==> src/rtl/mult_sequencer.sv <==
// mult_sequencer: multiplies in1 by in2 on the shared calculator datapath
// (MUX1, 4-entry register file, ALU, MUX2) by repeated addition.
// R1 holds in1, R2 holds in2, and R3 accumulates the product. An internal
// W-bit counter, loaded from n_in, sets how many additions are performed.
// All datapath controls are Moore outputs decoded from the current state.
module mult_sequencer #(
  parameter int          W        = 4,
  parameter logic [1:0]  ADD_CODE = 2'b11,
  parameter logic [1:0]  SUB_CODE = 2'b10
) (
  input  logic         clk,
  input  logic         rst,
  input  logic         go,
  input  logic [W-1:0] n_in,
  output logic [1:0]   s1,
  output logic [1:0]   WA,
  output logic         WE,
  output logic [1:0]   RAA,
  output logic         REA,
  output logic [1:0]   RAB,
  output logic         REB,
  output logic [1:0]   C,
  output logic         s2,
  output logic [3:0]   CS,
  output logic         busy,
  output logic         done
);

  // State encodings double as the 7-seg display code on CS.
  typedef enum logic [3:0] {
    IDLE   = 4'd0,
    LOAD_A = 4'd1,
    LOAD_B = 4'd2,
    CLR    = 4'd3,
    ACC    = 4'd4,
    DONE   = 4'd5
  } state_t;

  // MUX1 select codes.
  localparam logic [1:0] SEL_IN1 = 2'b11;
  localparam logic [1:0] SEL_IN2 = 2'b10;
  localparam logic [1:0] SEL_ALU = 2'b00;

  // Register-file addresses used by the algorithm.
  localparam logic [1:0] REG_R1 = 2'b01;
  localparam logic [1:0] REG_R2 = 2'b10;
  localparam logic [1:0] REG_R3 = 2'b11;

  localparam logic [W-1:0] CNT_ONE = {{(W-1){1'b0}}, 1'b1};

  state_t       state_q, state_d;
  logic [W-1:0] cnt_q, cnt_d;
  logic         go_prev_q, go_prev_d;
  logic         go_rise;

  // A start needs go to have been low on the previous edge, so holding go
  // high through a whole run cannot retrigger a second one.
  assign go_rise = go & ~go_prev_q;

  // State, iteration counter and previous-go register; reset clears all
  // three asynchronously, so the Moore outputs drop to 0 without a clock.
  always_ff @(posedge clk or negedge rst) begin
    if (!rst) begin
      state_q   <= IDLE;
      cnt_q     <= '0;
      go_prev_q <= 1'b0;
    end else begin
      state_q   <= state_d;
      cnt_q     <= cnt_d;
      go_prev_q <= go_prev_d;
    end
  end

  // Next-state and counter update: the counter is loaded only in LOAD_B and
  // decremented only in ACC, and it is never decremented below zero.
  always_comb begin
    state_d   = IDLE;
    cnt_d     = cnt_q;
    go_prev_d = go;
    case (state_q)
      IDLE: begin
        state_d = go_rise ? LOAD_A : IDLE;
      end
      LOAD_A: begin
        state_d = LOAD_B;
      end
      LOAD_B: begin
        cnt_d   = n_in;
        state_d = CLR;
      end
      CLR: begin
        state_d = (cnt_q != '0) ? ACC : DONE;
      end
      ACC: begin
        if (cnt_q != '0) begin
          cnt_d = cnt_q - CNT_ONE;
        end
        state_d = (cnt_q > CNT_ONE) ? ACC : DONE;
      end
      DONE: begin
        state_d = IDLE;
      end
      default: begin
        state_d = IDLE;
      end
    endcase
  end

  // Moore decode of the datapath controls; anything not set for a state
  // stays 0, which also covers the unreachable codes 6-15.
  always_comb begin
    s1   = SEL_ALU;
    WA   = 2'b00;
    WE   = 1'b0;
    RAA  = 2'b00;
    REA  = 1'b0;
    RAB  = 2'b00;
    REB  = 1'b0;
    C    = 2'b00;
    s2   = 1'b0;
    busy = 1'b0;
    done = 1'b0;
    CS   = state_q;
    case (state_q)
      IDLE: begin
        CS = 4'd0;
      end
      LOAD_A: begin
        s1   = SEL_IN1;
        WA   = REG_R1;
        WE   = 1'b1;
        busy = 1'b1;
      end
      LOAD_B: begin
        s1   = SEL_IN2;
        WA   = REG_R2;
        WE   = 1'b1;
        busy = 1'b1;
      end
      CLR: begin
        s1   = SEL_ALU;
        WA   = REG_R3;
        WE   = 1'b1;
        RAA  = REG_R1;
        REA  = 1'b1;
        RAB  = REG_R1;
        REB  = 1'b1;
        C    = SUB_CODE;
        busy = 1'b1;
      end
      ACC: begin
        s1   = SEL_ALU;
        WA   = REG_R3;
        WE   = 1'b1;
        RAA  = REG_R3;
        REA  = 1'b1;
        RAB  = REG_R1;
        REB  = 1'b1;
        C    = ADD_CODE;
        busy = 1'b1;
      end
      DONE: begin
        RAA  = REG_R3;
        REA  = 1'b1;
        s2   = 1'b1;
        done = 1'b1;
        busy = 1'b1;
      end
      default: begin
        CS = 4'd0;
      end
    endcase
  end

endmodule

==> config.mk <==
export PLATFORM = ihp-sg13g2
export DESIGN_NAME = mult_sequencer
export DESIGN_NICKNAME = d
export VERILOG_FILES = /design/src/rtl/mult_sequencer.sv
export SDC_FILE = /design/constraint.sdc
export NUM_CORES = 1
export LEC_CHECK = 0
export BUFFER_PORTS_ARGS = -buffer_cell sg13g2_buf_2
export CORE_AREA = 24 24 87 90
export CTS_BUF_LIST = sg13g2_buf_16
export DETAILED_ROUTE_END_ITERATION = 8
export DIE_AREA = 0 0 111 114
export GPL_ROUTABILITY_DRIVEN = 0
export PLACE_DENSITY = 0.58
export SLEW_MARGIN = 20
export SYNTH_ARGS = -nofsm -noshare
export SYNTH_HDL_FRONTEND = slang
export SYNTH_SLANG_ARGS = --single-unit
==> constraint.sdc <==
create_clock -name clk -period 1.3 [get_ports clk]
set_clock_uncertainty 0.2 [all_clocks]
set_input_delay 0.065 -clock clk [delete_from_list [all_inputs] [get_ports clk]]
set_output_delay 0.065 -clock clk [all_outputs]
set_load 0.05 [all_outputs]
## Yosys cells after proc, flatten, opt, wreduce, memory -nomap -nowiden

Index checks and enable logic that the tools add are counted.

| word-level totals | value |
|---|---|
| bits of input ports | 7 |
| output and inout port bits | 20 |
| bits in registers | 9 |
| logic and storage cells | 39 |

| operators by class | value |
|---|---|
| bitwise gates (word level) | 2 |
| reductions and logical operators | 9 |
| order comparisons | 1 |
| $add $sub $neg | 1 |
| eq/ne operators | 6 |
| multiplexer cells | 17 |

Operators with widths:

| cell | number |
|---|---|
| $pmux 3 s5 | 1 |
| $pmux 2 s2 | 3 |
| $mux 1 | 9 |
| $eq 4x2->1 const B | 2 |
| $eq 4x3->1 const B | 2 |
| $mux 4 | 2 |
| $pmux 4 s2 | 1 |
| $pmux 2 s3 | 1 |
| $reduce_or 5->1 | 1 |
| $eq 4x1->1 const B | 1 |
| $gt 4x1->1 const B | 1 |
| $logic_not 4->1 | 1 |
| $reduce_bool 4->1 | 1 |
| $reduce_or 2->1 | 2 |
| $reduce_or 4->1 | 1 |
| $sub 4x1->4 const B | 1 |
| $reduce_or 3->1 | 1 |
| $ne 2x2->1 const B | 1 |
| $reduce_and 2->1 | 1 |
| $reduce_bool 2->1 | 1 |
| $and 1x1->1 | 1 |
| $not 1->1 | 1 |

## Logic depth before layout (Yosys ltp)

| logic depth | value |
|---|---|
| word-level depth | 4 |
| gate-level depth with buffers | 5 |

## Worst setup path after synthesis

Ideal clock, no wire load.

| path | value |
|---|---|
| kind | reg2out |
| start | register state_q[0] |
| end | output port s1[1] |
| cell stages (with the launch flop) | 6 |
| data required time | 1.035 ns |
| path buffers | 2 |
| setup slack | -0.044 ns |
| data arrival time | 1.079 ns |
| cell sequence | dfrbpq_1 > buf_2 > nand2b_1 > nor2_1 > a21o_1 > buf_1 |

| on the way | value |
|---|---|
| longest elaborated chain between the ends | 2 |

Ends and longest elaborated chain:

| element | line | source |
|---|---|---|
| start: declaration | 51 | `state_t state_q, state_d;` |
| start signal: assignment | 68 | `state_q <= state_d;` |
| $eq 4x2->1 or $eq 4x1->1 (tied branches) | 124 | `case (state_q)` |
| $pmux 2 s2 (*) | 124 |  |
| end: declaration | 15 | `output logic [1:0] s1,` |

Every way passes the cells marked *; elsewhere a longest branch is shown, timed or not.

## Final worst setup path

| path | value |
|---|---|
| start | register state_q[1] |
| end | output port REB |

| on the way | value |
|---|---|
| longest elaborated chain between the ends | 3 |

Ends and longest elaborated chain:

| element | line | source |
|---|---|---|
| $eq 4x3->1 or $eq 4x2->1 (tied branches) | 124 |  |
| $reduce_or 2->1 (no source line) (*) | n/a |  |
| $mux 1 (*) | 124 |  |
| end: declaration | 21 | `output logic REB,` |

Marked as above.

==> results.md <==
- Comb pwr share: 54.3%
- VDD IR max: 5792 uV
- Pleak: 160.7 nW
- Power Density: 1622 mW/mm^2
- Final #Nets: 107
- Reg2Reg Setup Slack: 0.25 ns
- Row Count: 16
- Sink Count: 8
- Critical Path Source: state_q[1]$_DFF_PN0_
- Clock Power Share: 19.1%
- Initial Util: 25.72%
- Cts bufs inserted: 3
- Distinct cell type count after synthesis: 25
- Ant. Diodes: 0
- Synthesized flop and latch total: 8
- Max-slew violations: 0
- Routed vias: 543
- Final period util: 89.89%
- Cells after synthesis: 73
- Worst r2r src: state_q[2]$_DFF_PN0_
- Hold Fails Final Rpt: 0
- Worst-path fanout max: 7
- Fillers: 262
- Critical path class: reg -> out
- Initial antenna violation count: 0
- Critical Path End Type: output port
- Residual DRC: 0
- Setup Total Neg Slack: 0 ns
- Pre-Repair DR Iteration Count: 3
- Die area: 0.01265 sq mm
- CTS tree: done
- Root Buffer: buf_16
- NetSw: 0.001008 W
- Routed len/inst: 25.37 microns
- Sequential Area: 391.9 sq um
- GR Overflow Total: 0
- Routed Antenna Nets: 0
- Vias per cell: 5.541
- Iter 0 DRT Violations: 40
- Core area: 0.003803 sq mm
- Global-route wire length before repair: 3.981 mm
- Pin count of the biggest net entering global routing: 9
- Max H-tree Level: 1
- Worst Path Required: 1.03 ns
- Seq/Total Area, Yosys: 40.08%
- Arr. time, crit path: 0.90 ns
- Synth-to-layout area growth: 38.22%
- Final min period: 1.169 ns
- Clock Pin Slew Worst Setup and Hold Paths: 0.02 ns
- Status: complete, no violations
- Hpwl dp: 2.057 mm
- RSZ-0062 raised after global routing: no
- Clock tree buffer depth: 2
- Die width: 111 microns
- Highest clock rate: 855.7 MHz
- Synth warn: 1
- Share of cells above drive strength 1: 35.71%
- Well Taps: 0
- Port bufs: 24
- Vias in the first global route: 591
- Hold/Removal Path Class: in -> async
- Multi-input logic area: 473.6 sq um
- Die H: 114 microns
- Max-fanout violation count: 0
- Relative slew slack: 93.57%
- P_int: 0.001184 W
- Sw frac: 45.97%
- # setup viols final: 0
- Mean Syn Cell Area: 13.40 sq um
- Netlist Area Pre-Place: 978.0 sq um
- # IOs: 27
- Max Cap Viol: 0
- Slew @ Worst Pin: 0.1612 ns
- Setup bufs post-CTS: 0
- Sequential share of power: 26.7%
- CP startpoint kind: flip-flop
- Final WL: 2.486 mm
- Total global-route track usage: 2.925%
- Post-layout util: 35.54%
- Skew-Pair Late Insertion Delay: 0.12 ns
-- kinds of logic after synthesis --
logic type / synth area share [%]
simple gates: 32.10
compound gates: 14.10
other cells: 0.7421
xor+xnor: 1.484
flops: 40.08
buf+inv: 11.50
-- placed cells by master (no fill, tap or decap) --
| master | n |
|---|---|
| buf_1 | 2 |
| nand2_2 | 1 |
| nand2b_1 | 3 |
| nand3_1 | 6 |
| nand3b_1 | 1 |
| inv_2 | 1 |
| a221oi_1 | 2 |
| nor2_1 | 8 |
| dlygate4sd3_1 | 3 |
| buf_16 | 3 |
| or3_1 | 1 |
| o21ai_1 | 6 |
| a21o_1 | 2 |
| tielo | 2 |
| nand2b_2 | 2 |
| nor2b_1 | 2 |
| a22oi_1 | 1 |
| nor2_2 | 1 |
| nand2_1 | 4 |
| buf_2 | 25 |
| nor3_1 | 1 |
| or2_1 | 2 |
| inv_1 | 3 |
| and3_1 | 1 |
| xnor2_1 | 1 |
| inv_4 | 2 |
| dfrbpq_1 | 8 |
| and2_1 | 2 |
| a21oi_1 | 2 |
-- worst max-delay path, cell delays in order (launching register included) --
cell and delay (ns):
dfrbpq_1 0.22, nand2b_2 0.17, inv_4 0.06, nand2_1 0.11
nand2_2 0.07, buf_2 0.16
-- final timing paths --
check,end,depth (start not counted)
worst max-delay path,REB,5
worst min-delay path,go_prev_q$_DFF_PN0_,1
worst max register to register,cnt_q[1]$_DFFE_PN0P_,4
worst min register to register,cnt_q[3]$_DFFE_PN0P_,2
max in group asynchronous,cnt_q[1]$_DFFE_PN0P_,1
min in group clk,cnt_q[0]$_DFFE_PN0P_,4
-- layout make-up --
type | count | share of cell area [%]
Clock buffer | 3 | 10.07
Sequential cell | 8 | 28.99
Tie cell | 2 | 1.074
Multi-Input combinational cell | 49 | 35.03
Inverter | 6 | 3.356
Timing Repair Buffer | 30 | 21.48
-- cell usage after synthesis --
library cell / instances / area [sq um]
nor2_1: 9 / 65.32
buf_1: 8 / 58.06
dfrbpq_1: 8 / 391.9
nand3_1: 6 / 54.43
o21ai_1: 6 / 54.43
nand2_1: 5 / 36.29
inv_1: 3 / 16.33
nand2b_1: 3 / 27.22
a21o_1: 2 / 25.40
a21oi_1: 2 / 18.14
a221oi_1: 2 / 29.03
and2_1: 2 / 18.14
inv_4: 2 / 21.77
nand2b_2: 2 / 29.03
nor2b_1: 2 / 18.14
or2_1: 2 / 18.14
a22oi_1: 1 / 10.85
and3_1: 1 / 12.70
buf_2: 1 / 9.072
inv_2: 1 / 7.258
nand3b_1: 1 / 12.70
nor3_1: 1 / 9.072
or3_1: 1 / 12.70
tielo: 1 / 7.258
xnor2_1: 1 / 14.52
-- power groups by stage --
stage,Sequential (W),Combinational (W),Clock [W]
finish,0.000584,0.00119,0.000418
global route,0.000599,0.00129,0.000435
CTS,0.000584,0.00121,0.000425
detailed placement,0.000586,0.00120,0
global placement,0.000587,0.00120,0
floorplan,0.000553,0.000913,0
-- flip-flops by register name (all words and copies together) (netlist names) --
signal,count
cnt_q,4
state_q,3
go_prev_q,1
-- metal layers --
metal | vias to the layer above | GRT usage, % | wire length (microns) | part of all wire [%]
Metal1 | 290 | - | - | -
Metal3 | 0 | 4.660 | 1236 | 50
Metal2 | 253 | 7.405 | 1250 | 50
Metal5 | - | 0 | 0 | 0
Metal4 | 0 | 0 | 0 | 0
-- metrics by stage --
step	std cells	setup WS [ns]	power (W)	hold slack, ns	instance area [sq um]
2_1_floorplan	74	0.006508	0.001466	-0.1028	992.5
3_3_place_gp	92	0.2533	0.001783	-0.03762	1165
3_5_place_dp	92	0.2141	0.001789	-0.03638	1165
4_1_cts	98	0.08231	0.002219	0.008595	1350
5_1_grt	98	0.04678	0.002319	0.01540	1352
6_report	98	0.1314	0.002193	0.01061	1352
-- repair_timing --
item,4_1_cts,5_1_grt
hold buffers,3,0
setup endpoints to repair,0,3
resized for setup,0,1
endpoints found under the hold margin,3,0
Power figures use the tool's default switching activity.
